File: src/rtl/mem_access_unit.sv
// Pipeline MEM stage: issues aligned loads/stores to data memory and retires every instruction to writeback.
// Latency: non-memory/misaligned ops retire 1 cycle after capture; memory ops retire 1 cycle after i_dmem_ready.
// Backpressure: o_stall is high for every cycle of a memory access (registered, no path from i_dmem_ready).

package PipelineReg;
  typedef struct packed {
    logic [31:0] pc;
    logic [31:0] ALUOutput;
    logic [31:0] write_reg;
    logic [4:0]  rd;
    logic        RegWrite;
    logic        MemToReg;
    logic        MemRead;
    logic        MemWrite;
    logic [3:0]  mem_type;
  } MEM_STATE;
endpackage

module mem_access_unit (
  input  logic                  i_clk,
  input  logic                  i_reset,
  input  logic                  i_valid,
  input  PipelineReg::MEM_STATE i_mem_state,
  output logic                  o_stall,
  output logic                  o_dmem_req,
  output logic                  o_dmem_we,
  output logic [31:0]           o_dmem_addr,
  output logic [3:0]            o_dmem_be,
  output logic [31:0]           o_dmem_wdata,
  input  logic                  i_dmem_ready,
  input  logic [31:0]           i_dmem_rdata,
  output logic                  o_wb_valid,
  output logic                  o_wb_regwrite,
  output logic [4:0]            o_wb_rd,
  output logic [31:0]           o_wb_data,
  output logic [31:0]           o_wb_pc,
  output logic                  o_misaligned
);

  typedef enum logic {IDLE, ACCESS} state_t;

  localparam logic [1:0] SZ_B = 2'd0;
  localparam logic [1:0] SZ_H = 2'd1;
  localparam logic [1:0] SZ_W = 2'd2;

  state_t state, state_next;
  logic   capture, complete;

  // Decode of the incoming instruction
  logic [1:0]  in_size;
  logic        in_signed;
  logic [1:0]  in_off;
  logic        in_is_mem;
  logic        in_store;
  logic        in_misaligned;
  logic [3:0]  in_be;
  logic [31:0] in_wdata;

  // Fields of the in-flight memory instruction
  logic [31:0] cap_pc;
  logic [31:0] cap_alu;
  logic [4:0]  cap_rd;
  logic        cap_regwrite;
  logic        cap_memtoreg;
  logic        cap_store;
  logic [1:0]  cap_off;
  logic [1:0]  cap_size;
  logic        cap_signed;

  logic [31:0] lane;
  logic [31:0] load_val;

  assign o_stall = (state == ACCESS);

  // Size/sign/lane decode of the presented instruction; unknown mem_type codes act as word
  always_comb begin
    in_size   = SZ_W;
    in_signed = 1'b0;
    case (i_mem_state.mem_type)
      4'b0001: begin in_size = SZ_B; in_signed = 1'b1; end
      4'b0011: begin in_size = SZ_H; in_signed = 1'b1; end
      4'b1000: in_size = SZ_B;
      4'b1100: in_size = SZ_H;
      default: in_size = SZ_W;
    endcase
    in_off        = i_mem_state.ALUOutput[1:0];
    in_is_mem     = i_mem_state.MemRead | i_mem_state.MemWrite;
    in_store      = i_mem_state.MemWrite;
    in_misaligned = in_is_mem &&
                    (((in_size == SZ_H) && in_off[0]) || ((in_size == SZ_W) && (in_off != 2'b00)));
    case (in_size)
      SZ_B:    in_be = 4'b0001 << in_off;
      SZ_H:    in_be = 4'b0011 << in_off;
      default: in_be = 4'b1111;
    endcase
    in_wdata = 32'h0;
    if (in_store) begin
      case (in_size)
        SZ_B:    in_wdata = {4{i_mem_state.write_reg[7:0]}};
        SZ_H:    in_wdata = {2{i_mem_state.write_reg[15:0]}};
        default: in_wdata = i_mem_state.write_reg;
      endcase
    end
  end

  // Extract and extend the addressed lane of the returned load word
  always_comb begin
    lane = i_dmem_rdata >> {cap_off, 3'b000};
    case (cap_size)
      SZ_B:    load_val = cap_signed ? {{24{lane[7]}}, lane[7:0]} : {24'h0, lane[7:0]};
      SZ_H:    load_val = cap_signed ? {{16{lane[15]}}, lane[15:0]} : {16'h0, lane[15:0]};
      default: load_val = lane;
    endcase
  end

  // Next-state logic; capture only in IDLE, so ACCESS ignores new instructions
  always_comb begin
    state_next = state;
    capture    = 1'b0;
    complete   = 1'b0;
    case (state)
      IDLE: begin
        if (i_valid) begin
          capture = 1'b1;
          if (in_is_mem && !in_misaligned) state_next = ACCESS;
        end
      end
      ACCESS: begin
        if (i_dmem_ready) begin
          complete   = 1'b1;
          state_next = IDLE;
        end
      end
      default: state_next = IDLE;
    endcase
  end

  // State register; reset abandons any outstanding access
  always_ff @(posedge i_clk) begin
    if (i_reset) state <= IDLE;
    else         state <= state_next;
  end

  // Memory request, writeback registers and in-flight instruction capture
  always_ff @(posedge i_clk) begin
    if (i_reset) begin
      o_dmem_req    <= 1'b0;
      o_dmem_we     <= 1'b0;
      o_dmem_addr   <= 32'h0;
      o_dmem_be     <= 4'h0;
      o_dmem_wdata  <= 32'h0;
      o_wb_valid    <= 1'b0;
      o_wb_regwrite <= 1'b0;
      o_wb_rd       <= 5'd0;
      o_wb_data     <= 32'h0;
      o_wb_pc       <= 32'h0;
      o_misaligned  <= 1'b0;
      cap_pc        <= 32'h0;
      cap_alu       <= 32'h0;
      cap_rd        <= 5'd0;
      cap_regwrite  <= 1'b0;
      cap_memtoreg  <= 1'b0;
      cap_store     <= 1'b0;
      cap_off       <= 2'b00;
      cap_size      <= SZ_W;
      cap_signed    <= 1'b0;
    end else begin
      o_wb_valid   <= 1'b0;
      o_misaligned <= 1'b0;
      if (capture) begin
        if (!in_is_mem || in_misaligned) begin
          // Retires directly; a dropped misaligned access never writes a register
          o_wb_valid    <= 1'b1;
          o_misaligned  <= in_misaligned;
          o_wb_regwrite <= !in_misaligned && i_mem_state.RegWrite && (i_mem_state.rd != 5'd0);
          o_wb_rd       <= i_mem_state.rd;
          o_wb_data     <= i_mem_state.ALUOutput;
          o_wb_pc       <= i_mem_state.pc;
        end else begin
          o_dmem_req   <= 1'b1;
          o_dmem_we    <= in_store;
          o_dmem_addr  <= {i_mem_state.ALUOutput[31:2], 2'b00};
          o_dmem_be    <= in_be;
          o_dmem_wdata <= in_wdata;
          cap_pc       <= i_mem_state.pc;
          cap_alu      <= i_mem_state.ALUOutput;
          cap_rd       <= i_mem_state.rd;
          cap_regwrite <= i_mem_state.RegWrite;
          cap_memtoreg <= i_mem_state.MemToReg;
          cap_store    <= in_store;
          cap_off      <= in_off;
          cap_size     <= in_size;
          cap_signed   <= in_signed;
        end
      end
      if (complete) begin
        o_dmem_req    <= 1'b0;
        o_wb_valid    <= 1'b1;
        o_wb_regwrite <= !cap_store && cap_regwrite && (cap_rd != 5'd0);
        o_wb_rd       <= cap_rd;
        o_wb_data     <= (!cap_store && cap_memtoreg) ? load_val : cap_alu;
        o_wb_pc       <= cap_pc;
      end
    end
  end

endmodule

File: config.mk
export PLATFORM = ihp-sg13g2
export DESIGN_NAME = mem_access_unit
export DESIGN_NICKNAME = d
export VERILOG_FILES = /design/src/rtl/mem_access_unit.sv
export SDC_FILE = /design/constraint.sdc
export NUM_CORES = 1
export LEC_CHECK = 0
export BUFFER_PORTS_ARGS = -buffer_cell sg13g2_buf_2
export CORE_ASPECT_RATIO = 1.4
export CORE_MARGIN = 20
export CORE_UTILIZATION = 35
export CTS_BUF_LIST = sg13g2_buf_16
export DETAILED_ROUTE_END_ITERATION = 16
export HOLD_SLACK_MARGIN = 0.06
export PLACE_DENSITY = 0.71
export SLEW_MARGIN = 20
export SYNTH_ARGS = -nofsm -noshare
export SYNTH_HDL_FRONTEND = slang
export SYNTH_SLANG_ARGS = --single-unit
File: constraint.sdc
create_clock -name i_clk -period 1.34 [get_ports i_clk]
set_input_delay 0.268 -clock i_clk [delete_from_list [all_inputs] [get_ports i_clk]]
set_output_delay 0.268 -clock i_clk [all_outputs]
set_load 0.02 [all_outputs]
Yosys cells after proc, flatten, opt, wreduce, memory -nomap -nowiden
Cells that the tools add are included.

Reduce and logical (&&, ||, !) cells: 28. Bitwise logic cells: 4. Mux-type cells: 32. Equal/unequal tests: 7. Shift-type cells: 3.

Operators with widths (count): $mux 32 (10); $pmux 32 s2 (2); $shr 32x5->32 (1); $mux 5 (3); $mux 1 (14); $reduce_bool 5->1 (2); $logic_and 1x1->1 (9); $eq 4x4->1 const B (2); $pmux 4 s2 (1); $reduce_or 2->1 (4); $reduce_bool 2->1 (3); $eq 2x1->1 const B (2); $eq 4x1->1 const B (1); $eq 4x2->1 const B (1); $logic_not 2->1 (2); $pmux 2 s2 (1); $reduce_and 2->1 (2); $shl 1x2->4 const A (1); $shl 2x2->4 const A (1); $logic_not 1->1 (3); $not 1->1 (3); $reduce_or 3->1 (1); $eq 2x2->1 const B (1); $logic_or 1x1->1 (2); 2 further kinds (2).

Bits in registers: 217.

Logic depth before layout (Yosys ltp)
Gate-level depths: netlist (run 1).

Depth in word-level cells: 13. Gate-level depth with buffers: 11. Mapped depth without buffers: 6.

Least setup slack after synthesis (run 1)
Ideal clock, no wire load.

Kind: input -> register. Start: input i_mem_state[1] (netlist name). End: register o_dmem_be[2]. Required time: 1.214 ns. Stages on the path: 10. Setup time: 0.126 ns. Arrival: 1.194 ns. Slack: 0.020 ns. Cell sequence: buf_8 nor2_2 a22oi_1 or3_1 buf_8 a21o_1 buf_4 buf_8 nor4_2 nor3_1.

Longest elaborated chain between the ends: 10. Elaborated cells on any way between the ends: 18. Those cells by class: eq/ne: 6; mux: 2; bitwise: 1; reduce/logical: 9.

Ends and longest elaborated chain: start, declared (line 23) `input PipelineReg::MEM_STATE i_mem_state,`; $eq 4x4->1 (tied with other cells) (line 79) `case (i_mem_state.mem_type)`; $reduce_or 2->1 (no source line); $pmux 2 s2 (*) (line 79); $eq 2x1->1 / $eq 2x2->1 (equally long branches) (line 90, 91); $logic_and 1x1->1 (line 90) `(((in_size == SZ_H) && in_off[0]) || ((in_size == SZ_W) && (in_off != 2'b00)));`; $logic_or 1x1->1 (line 90); $logic_and 1x1->1 (line 89) `in_misaligned = in_is_mem &&`; $logic_or 1x1->1 (line 171) `if (!in_is_mem || in_misaligned) begin`; $not 1->1 (no source line); $reduce_and 2->1 (no source line); end signal, assigned (line 183) `o_dmem_be <= in_be;`; end, declared (line 28) `output logic [3:0] o_dmem_be,`.

Mark *: on every way between the ends. The rest lies on a longest branch, timed or not. A chain may end at the register's enable or synchronous reset.

==> results of run 1 <==
[worst max-delay path, stage by stage, from the launching register on]
cell and delay (ns):
dfrbpq_2 0.20, mux2_1 0.18, mux2_2 0.15, mux2_1 0.13
a21oi_2 0.16, buf_8 0.14, a21o_1 0.12, a221oi_1 0.08
[state kept, by name (all words and copies together) (netlist names), 2 cells and up]
| register | count |
|---|---|
| cap_alu | 32 |
| cap_pc | 32 |
| cap_rd | 5 |
| cap_size | 2 |
| o_dmem_be | 4 |
| o_dmem_wdata | 32 |
| o_wb_data | 32 |
| o_wb_pc | 32 |
| o_wb_rd | 5 |
[layout make-up]
type                            count  area (um2)  share of cell area, %
Sequential cell                   185        9070                   36.0
Multi-Input combinational cell    790        7610                   30.2
Timing Repair Buffer              465        4720                   18.7
Clock buffer                       49        2220                   8.82
Tie cell                          187        1360                   5.38
Inverter                           35         192                  0.763
Clock inverter                      7        38.1                  0.151
[power by group]
group	total, mW	switching [mW]	internal [mW]
logic	1.83	1.03	0.798
clock network	7.46	2.14	5.31
registers	8.04	0.121	7.92
[per-stage QoR]
step	TNS [ns]	util (%)	instance area (um2)	power, mW	cells
4_1_cts	-0.0121	49.2	25100	17.4	1715
6_report	0	49.4	25200	17.3	1718
3_3_place_gp	-13.66	44.8	22900	9.87	1658
3_5_place_dp	-19.17	44.8	22900	9.90	1659
5_1_grt	-0.00322	49.4	25200	17.8	1718
2_1_floorplan	0	-	19600	9.08	1328
[routing by layer]
layer | GRT usage [%] | up-vias | routed length (um)
Metal1 | - | 4949 | -
Metal3 | 13.9 | 290 | 21700
Metal4 | 0.256 | 0 | 2050
Metal5 | 0 | - | 0
Metal2 | 22.9 | 4478 | 26200
[synthesized netlist by cell type]
cell type and instances:
a21o_1 44, a21oi_1 125, a21oi_2 2, a221oi_1 26
a22oi_1 31, and2_1 4, and3_1 3, buf_1 78
buf_16 1, buf_2 26, buf_4 6, buf_8 20
dfrbpq_1 185, inv_1 34, inv_2 1, mux2_1 69
nand2_1 249, nand2b_1 6, nand2b_2 1, nand3_1 9
nand4_1 1, nor2_1 99, nor2_2 3, nor2b_1 7
nor3_1 59, nor3_2 2, nor4_1 3, nor4_2 1
o21ai_1 39, or2_1 2, or3_1 3, or4_1 1
tiehi 1, tielo 1, xnor2_1 1
[logic make-up (layout without fill, tap and decap cells)]
group	Yosys count	count (layout)
and+or+nand+nor	453	453
AOI/OAI and AO/OA	267	267
DFF	185	185
buffers and inverters	166	556
muxes	69	69
other	2	187
xor gates and xnor gates	1	1
[what timing repair did]
action	CTS	global route
gates resized for setup	1	14
setup endpoints to repair	10	60
gates cloned	0	0
pin swaps	0	4
setup buffers	0	3
[worst min-delay path by stage]
stage | end | slack, ns | from | cells past startpoint
floorplan | cap_pc[0] | 0.28 | cap_pc[0] | 2
global placement | cap_pc[27] | 0.28 | cap_pc[27] | 2
finish | cap_memtoreg | 0.15 | i_mem_state[6] | 3
detailed placement | cap_pc[0] | 0.29 | cap_pc[0] | 2
global route | cap_memtoreg | 0.11 | i_mem_state[6] | 3
CTS | cap_alu[25] | 0.11 | i_mem_state[70] | 3
==> results by group, run 1 <==
Floorplan
  – Std cell rows: 70
  – Die area: 72400 um2
  – Die H: 310 um
  – Initial Util: 35.8%
  – Core Region: 51100 um2
  – # Taps: 0
  – Die W: 233 um
  – I/O pin count: 288

Layout
  – Fillers: 2951
  – Commonest non-fill, non-tap cell in the layout: buf_2
  – Most frequent cells in the layout: buf_2, nand2_1, tiehi, dfrbpq_1, a21oi_1
  – Diodes inserted: 0
  – Nets: 1858
  – Share of cells above drive strength 1: 25.4%
  – Area growth from synthesis to layout: 37.9%

Status
  – Status: finished with violations
  – Failing checks: max-fanout violations

Global routing
  – Initial antenna violation count: 0
  – GRT Total Usage: 9.03%
  – First-pass GRT wire length: 74200 um
  – Largest net degree at the start of global routing: 17
  – Vias in the first global route: 9962
  – Gr ovfl total: 0

Clock tree
  – Clock Latency Late Sink: 0.29 ns
  – Hold buffer count at CTS: 0
  – Clk slew on worst S/H paths: 0.02 ns
  – Num Clock Sinks: 185
  – H-tree Lvls: 5
  – Clock root buffer: buf_16
  – Max Root-Sink Buffers: 3
  – CTS tree: done
  – CTS Buf Count: 49

STA
  – Final WS setup: 0.0507 ns
  – Worst-Margin Slew: 0.312 ns
  – Final setup vio count: 0
  – Final hold violations: 0
  – Max_slew headroom: 87.5%
  – Maximum clock rate: 0.776 GHz
  – Final worst path period share: 96.2%
  – Final Max Tran Viols: 0
  – Clk_skew: 0.00579 ns
  – Max-fanout violation count: 1
  – Period minus WS final: 1.29 ns
  – Final hold slack: 0.151 ns
  – RSZ-0062 raised after global routing: true

Pwr
  – Power Dens Cells: 687 nW/um2
  – Lkg Pwr: 1790 nW
  – Max VDD drop: 17.7 mV

Worst setup path
  – Reg2Reg Setup Slack: 0.05 ns
  – Crit path to: o_wb_data[26]
  – Critical Path AT: 1.44 ns
  – Req. time, crit path: 1.49 ns
  – Worst Setup SP: cap_alu[1]
  – RR Endpoint: o_wb_data[26]
  – Critical Path Source Type: flip-flop
  – Critical path class: flip-flop to flip-flop
  – Setup crit end kind: flip-flop
  – Register-to-Register Path Depth: 7
  – R2r startpoint: cap_alu[1]
  – Crit path max fanout: 7

Synth
  – Synthesized cell area: 18300 um2
  – Post-synthesis xor/xnor area fraction: 0.0794%
  – Simple-gate share of the synthesized area: 19.4%
  – Netlist cell types: 35
  – Post-synthesis compound-gate area fraction: 15.3%
  – Largest family of logic cells by synthesized area: simple AND/OR/NAND/NOR gates
  – Avg Inst Size Synth: 16.0 um2
  – Yosys top cell area share: 49.6%
  – Sequential-to-total area share from yosys stat: 49.6%
  – #FFs+latches synth: 185
  – Ys Warns: 1
  – Mux share of post-synthesis cell area: 6.85%
  – Post-Syn Instances: 1143
  – Synth area leader: dfrbpq_1
  – Synth top area cells: dfrbpq_1, nand2_1, mux2_1, a21oi_1, nor2_1

Place
  – Place WS: -0.222 ns
  – Detailed placement HPWL: 40600 um
  – GPL Wtd Cong: 0.556
  – IO Port Bufs: 285

Detailed routing
  – Drt initial violations: 523
  – DR WL/cell: 29.1 um
  – DR DRC count: 0
  – Final wirelength: 50000 um
  – Drt pass-1 iters: 4
  – Drt via density: 5.66
  – Vias: 9717
  – Antenna viol nets, final: 0

Flow run
  – Max cap viols: 0

Min path
  – Worst hold-check path type: input pin to flip-flop
No activity file was read; power rests on OpenSTA's default activity.
==> run 2: changes to the inputs <==
--- a/config.mk
+++ b/config.mk
@@ -12,7 +12,6 @@
 export CTS_BUF_LIST = sg13g2_buf_16
 export DETAILED_ROUTE_END_ITERATION = 16
 export HOLD_SLACK_MARGIN = 0.06
-export PLACE_DENSITY = 0.71
 export SLEW_MARGIN = 20
 export SYNTH_ARGS = -nofsm -noshare
 export SYNTH_HDL_FRONTEND = slang
==> run 2 against run 1 <==
Combinational power hardly changed; via count fell by 2.0%; fmax is 2.7% lower; critical path depth increased by 1; largest cell class unchanged; largest power group unchanged; the flow still finishes with violations (max-fanout violations).
==> results by group, run 2 (synthesis results as in run 1) <==
Status
  – Status: finished with violations
  – Failing checks: max-fanout violations

Global routing
  – Gr ovfl total: 0
  – Largest net degree at the start of global routing: 17
  – GRT Total Usage: 9.01%
  – Initial antenna violation count: 0
  – Vias in the first global route: 9770
  – First-pass GRT wire length: 73500 um

Floorplan
  – Initial Util: 35.8%
  – I/O pin count: 288
  – Core Region: 51100 um2
  – Die H: 310 um
  – # Taps: 0
  – Die W: 233 um
  – Die area: 72400 um2
  – Std cell rows: 70

STA
  – Max-fanout violation count: 1
  – Worst-Margin Slew: 0.322 ns
  – Final setup vio count: 0
  – Final WS setup: 0.0148 ns
  – Final hold slack: 0.140 ns
  – Final worst path period share: 98.9%
  – Maximum clock rate: 0.755 GHz
  – RSZ-0062 raised after global routing: true
  – Max_slew headroom: 87.2%
  – Period minus WS final: 1.33 ns
  – Final hold violations: 0
  – Final Max Tran Viols: 0
  – Clk_skew: 0.0144 ns

Detailed routing
  – Drt pass-1 iters: 5
  – Antenna viol nets, final: 0
  – DR DRC count: 0
  – Metal3 Routed Length: 22300 um
  – WL Metal4: 1690 um
  – Final wirelength: 50100 um
  – DR WL/cell: 29.0 um
  – Vias: 9527
  – Metal2 WL: 26100 um
  – Drt initial violations: 556
  – Drt via density: 5.51

Worst setup path
  – RR Endpoint: o_wb_data[10]
  – Critical path class: flip-flop to flip-flop
  – Register-to-Register Path Depth: 8
  – Critical Path Source Type: flip-flop
  – Critical Path AT: 1.50 ns
  – Req. time, crit path: 1.51 ns
  – Crit path max fanout: 7
  – R2r startpoint: cap_alu[1]
  – Setup crit end kind: flip-flop
  – Reg2Reg Setup Slack: 0.01 ns

Pwr
  – Lkg Pwr: 1770 nW
  – Power Dens Cells: 685 nW/um2
  – Max VDD drop: 18.9 mV

Clock tree
  – H-tree Lvls: 5
  – Hold buffer count at CTS: 0
  – CTS Buf Count: 49
  – CTS tree: done
  – Clock Latency Late Sink: 0.30 ns
  – Num Clock Sinks: 185
  – Max Root-Sink Buffers: 3
  – Clock root buffer: buf_16
  – Clk slew on worst S/H paths: 0.02 ns

Layout
  – Area growth from synthesis to layout: 38.3%
  – Nets: 1870
  – Most frequent cells in the layout: buf_2, nand2_1, tiehi, dfrbpq_1, a21oi_1
  – Share of cells above drive strength 1: 25.1%
  – Diodes inserted: 0
  – Fillers: 3008
  – Commonest non-fill, non-tap cell in the layout: buf_2

Place
  – IO Port Bufs: 285
  – GPL Wtd Cong: 0.582
  – Detailed placement HPWL: 40900 um
  – Place WS: -0.225 ns

Flow run
  – Max cap viols: 0

Min path
  – Worst hold-check path type: input pin to flip-flop
  – Cells on Worst Hold Path: 3
  – Hold Path Sink: cap_memtoreg
  – Hold_sp: i_mem_state[6]
==> run 2: cell count changes in the layout (fill, tap and decap cells not counted) <==
| cell | before | now |
|---|---|---|
| buf_16 | 53 | 50 |
| a21oi_2 | 2 | 3 |
| buf_8 | 27 | 35 |
| buf_4 | 24 | 22 |
| buf_2 | 318 | 312 |
| a21oi_1 | 125 | 124 |
| buf_1 | 92 | 107 |
==> run 2: metrics by stage <==
stage / TNS (ns) / std cells / cell area [um2] / util (%) / total power [mW]
global route: -0.359 / 1730 / 25300 / 49.5 / 17.9
global placement: -18.34 / 1670 / 23000 / 45.0 / 9.90
finish: 0 / 1730 / 25300 / 49.5 / 17.3
CTS: 0 / 1728 / 25200 / 49.4 / 17.4
floorplan: 0 / 1328 / 19600 / - / 9.08
detailed placement: -23.27 / 1671 / 23000 / 45.0 / 9.93
==> run 2: power by group <==
part	internal, mW	switching, mW	total, mW
Combinational	0.804	1.04	1.85
Clock	5.31	2.12	7.44
Sequential	7.92	0.127	8.05
Total	14.0	3.29	17.3
==> run 2: what timing repair did <==
action / CTS / global route
setup endpoints to repair: 39 / 37
pin swaps: 2 / 10
setup buffers: 1 / 4
hold endpoints to repair: 0 / 0
gates resized for setup: 4 / 6
cloned: 0 / 0
==> run 2: layout make-up <==
cell class                      count  area, um2  area share [%]
Sequential cell                   185       9070            35.8
Multi-Input combinational cell    790       7620            30.1
Timing Repair Buffer              477       4800            19.0
Clock buffer                       49       2220            8.79
Tie cell                          187       1360            5.37
Inverter                           35        192           0.760
Clock inverter                      7       38.1           0.151
==> run 2: worst max path at each step <==
stage / end / cells after the start / startpoint / slack, ns
global route: o_wb_data[31] / 7 / cap_alu[1] / -0.07
global placement: o_wb_pc[9] / 10 / i_mem_state[0] / -0.18
detailed placement: o_wb_data[30] / 8 / i_mem_state[4] / -0.22
floorplan: o_dmem_be[2] / 10 / i_mem_state[1] / 0.02
CTS: o_wb_data[11] / 7 / cap_alu[1] / 0.007
finish: o_wb_data[10] / 8 / cap_alu[1] / 0.01
==> run 2: worst max-delay path, cell delays in order (launching register included) <==
cell and delay, ns:
dfrbpq_2 0.20, mux2_1 0.18, mux2_1 0.16, buf_2 0.10, a21oi_2 0.09, nor3_2 0.07, buf_8 0.10, a221oi_1 0.22
nor3_1 0.08
==> run 2: per-layer routing <==
metal   vias up  track usage (%)  part of all wire, %
Metal5        -                0                    0
Metal4        0            0.262                  3.4
Metal3      212             14.4                   45
Metal2     4352             22.2                   52
Metal1     4963                -                    -
==> run 3: changes to the inputs <==
--- a/config.mk
+++ b/config.mk
@@ -5,12 +5,12 @@
 export SDC_FILE = /design/constraint.sdc
 export NUM_CORES = 1
 export LEC_CHECK = 0
-export BUFFER_PORTS_ARGS = -buffer_cell sg13g2_buf_2
 export CORE_ASPECT_RATIO = 1.4
 export CORE_MARGIN = 20
 export CORE_UTILIZATION = 35
 export CTS_BUF_LIST = sg13g2_buf_16
 export DETAILED_ROUTE_END_ITERATION = 16
+export DONT_BUFFER_PORTS = 1
 export HOLD_SLACK_MARGIN = 0.06
 export SLEW_MARGIN = 20
 export SYNTH_ARGS = -nofsm -noshare
==> run 3 against run 2 <==
The flow still finishes with violations (max-fanout violations); die area did not move; routed wire length is 4.7% lower; non-clock buffer count fell by 308; critical endpoint is now o_wb_data[19].
==> results by group, run 3 (synthesis results as in run 1) <==
Detailed routing
  – DR WL/cell: 33.6 um
  – Drt via density: 6.04
  – Drt initial violations: 567
  – Vias: 8587
  – DR DRC count: 0
  – Drt pass-1 iters: 4
  – Final wirelength: 47800 um
  – Antenna viol nets, final: 0

Pwr
  – Sw frac: 18.3%
  – Gate power share: 7.0%
  – Max VDD drop: 16.1 mV
  – NetSw: 3.09 mW
  – Clock group share of total power: 44.0%
  – Lkg Pwr: 1910 nW
  – P_int: 13.8 mW
  – Power Dens Cells: 741 nW/um2
  – Sequential share of power: 49.0%

Layout
  – Register area: 9070 um2
  – Non-filler cells, final: 1422
  – Most frequent cells in the layout: nand2_1, tiehi, dfrbpq_1, a21oi_1, nor2_1
  – Area of the multi-input gates: 7610 um2
  – Area growth from synthesis to layout: 24.7%
  – Share of cells above drive strength 1: 9.35%
  – Nets: 1562
  – Diodes inserted: 0
  – Commonest non-fill, non-tap cell in the layout: nand2_1
  – Fillers: 3064

Global routing
  – Vias in the first global route: 8353
  – First-pass GRT wire length: 68100 um
  – Initial antenna violation count: 0
  – Gr ovfl total: 0
  – GRT Total Usage: 8.52%
  – Largest net degree at the start of global routing: 164

Min path
  – Hold_sp: i_reset
  – Worst hold-check path type: input pin to flip-flop
  – Hold Path Sink: cap_pc[5]
  – Cells on Worst Hold Path: 1

STA
  – Final setup vio count: 0
  – Worst-Margin Slew: 0.264 ns
  – Final worst path period share: 95.2%
  – Post-route setup TNS: 0 ns
  – Max-fanout violation count: 1
  – Clk_skew: 0.00558 ns
  – Maximum clock rate: 0.784 GHz
  – Max_slew headroom: 89.5%
  – Final hold violations: 0
  – Period minus WS final: 1.28 ns
  – Final Max Tran Viols: 0

Worst setup path
  – RR Endpoint: o_wb_data[19]
  – Critical path class: flip-flop to flip-flop
  – Crit-path slowest cell: dfrbpq_2
  – Critical Path Source Type: flip-flop
  – Req. time, crit path: 1.49 ns
  – Crit path max fanout: 6
  – Reg2Reg Setup Slack: 0.06 ns
  – R2r startpoint: cap_alu[1]
  – CP dominant cell by count: mux2_1
  – Register-to-Register Path Depth: 7
  – Setup crit end kind: flip-flop
  – Worst-path cell chain: mux2_1, mux2_2, mux2_1, a21oi_2, buf_8, a21o_1, a221oi_1
  – CP peak stage delay: 0.20 ns
  – Critical Path AT: 1.43 ns

Floorplan
  – # Taps: 0
  – Die area: 72400 um2
  – Std cell rows: 70
  – I/O pin count: 288
  – Core Region: 51100 um2
  – Die W: 233 um
  – Die H: 310 um
  – Initial Util: 35.8%

Status
  – Failing checks: max-fanout violations
  – Status: finished with violations

Clock tree
  – Clk slew on worst S/H paths: 0.02 ns
  – Num Clock Sinks: 185
  – Max Root-Sink Buffers: 3
  – CTS Buf Count: 49
  – CTS tree: done
  – Clock root buffer: buf_16
  – H-tree Lvls: 5
  – Clock Latency Late Sink: 0.29 ns

Place
  – IO Port Bufs: 0
  – Detailed placement HPWL: 37200 um
  – GPL Wtd Cong: 0.599
  – DP Cell Count: 1320

Flow run
  – Max cap viols: 0
run 3: changes by cell type in the layout (fill, tap and decap cells not counted):
cell	previous run	this run
buf_2	312	25
buf_1	107	55
dlygate4sd3_1	0	44
buf_8	35	27
buf_4	22	16
a21oi_1	124	125
a21oi_2	3	2
and2_1	2	3
and2_2	2	1
buf_16	50	51
run 3: area by class of cell:
type	instances	share of cell area (%)
clock buffers	49	9.75
repair buffers	169	10.1
tie cells	187	5.95
flip-flops and latches	185	39.8
inverters	35	0.844
clock inverters	7	0.167
multi-input cells	790	33.4
run 3: power by group through the flow:
stage / registers (mW) / clock network [mW] / logic (mW)
global placement: 8.34 / 0 / 1.06
floorplan: 8.20 / 0 / 0.879
finish: 8.28 / 7.43 / 1.18
CTS: 8.30 / 7.52 / 1.16
global route: 8.32 / 7.77 / 1.30
detailed placement: 8.35 / 0 / 1.07
run 3: what timing repair did:
| item | 4_1_cts | 5_1_grt |
|---|---|---|
| gates resized for setup | 0 | 6 |
| hold endpoints to repair | 42 | 2 |
| cloned | 0 | 0 |
| setup buffers | 1 | 1 |
| pin swaps | 1 | 2 |
| setup endpoints to repair | 6 | 19 |
| hold buffers | 42 | 2 |
run 3: routing by layer:
layer   routed length, um  GRT usage (%)
Metal5                  0              0
Metal4               2380          0.541
Metal2              24400           21.2
Metal3              21000           13.2
run 3: critical path, delay by kind of cell (launching register included):
family	cells	cell delay, ns
AO/OA/AOI/OAI	3	0.33
multiplexers	3	0.47
flip-flops	1	0.20
buffers and inverters	1	0.13
run 3: through the flow:
stage               setup slack (ns)  cell area [um2]  hold slack (ns)  util, %  total power, mW
floorplan                     0.0203            19600            0.277        -             9.08
global placement            -0.00715            19800            0.285     38.7             9.40
detailed placement           -0.0822            19800            0.290     38.7             9.42
CTS                           0.0236            22700           0.0600     44.5             17.0
global route               -0.000301            22800           0.0610     44.6             17.4
finish                        0.0640            22800           0.0514     44.6             16.9
run 3: worst max path at each step:
stage	from	to	slack, ns	depth (start not counted)
4_1_cts	cap_alu[1]	o_wb_data[18]	0.02	7
6_report	cap_alu[1]	o_wb_data[19]	0.06	7
3_5_place_dp	i_mem_state[4]	o_wb_data[22]	-0.08	7
3_3_place_gp	cap_alu[1]	o_wb_data[21]	-0.007	8
5_1_grt	cap_alu[1]	o_wb_data[19]	-0.0003	7
2_1_floorplan	i_mem_state[1]	o_dmem_be[2]	0.02	10
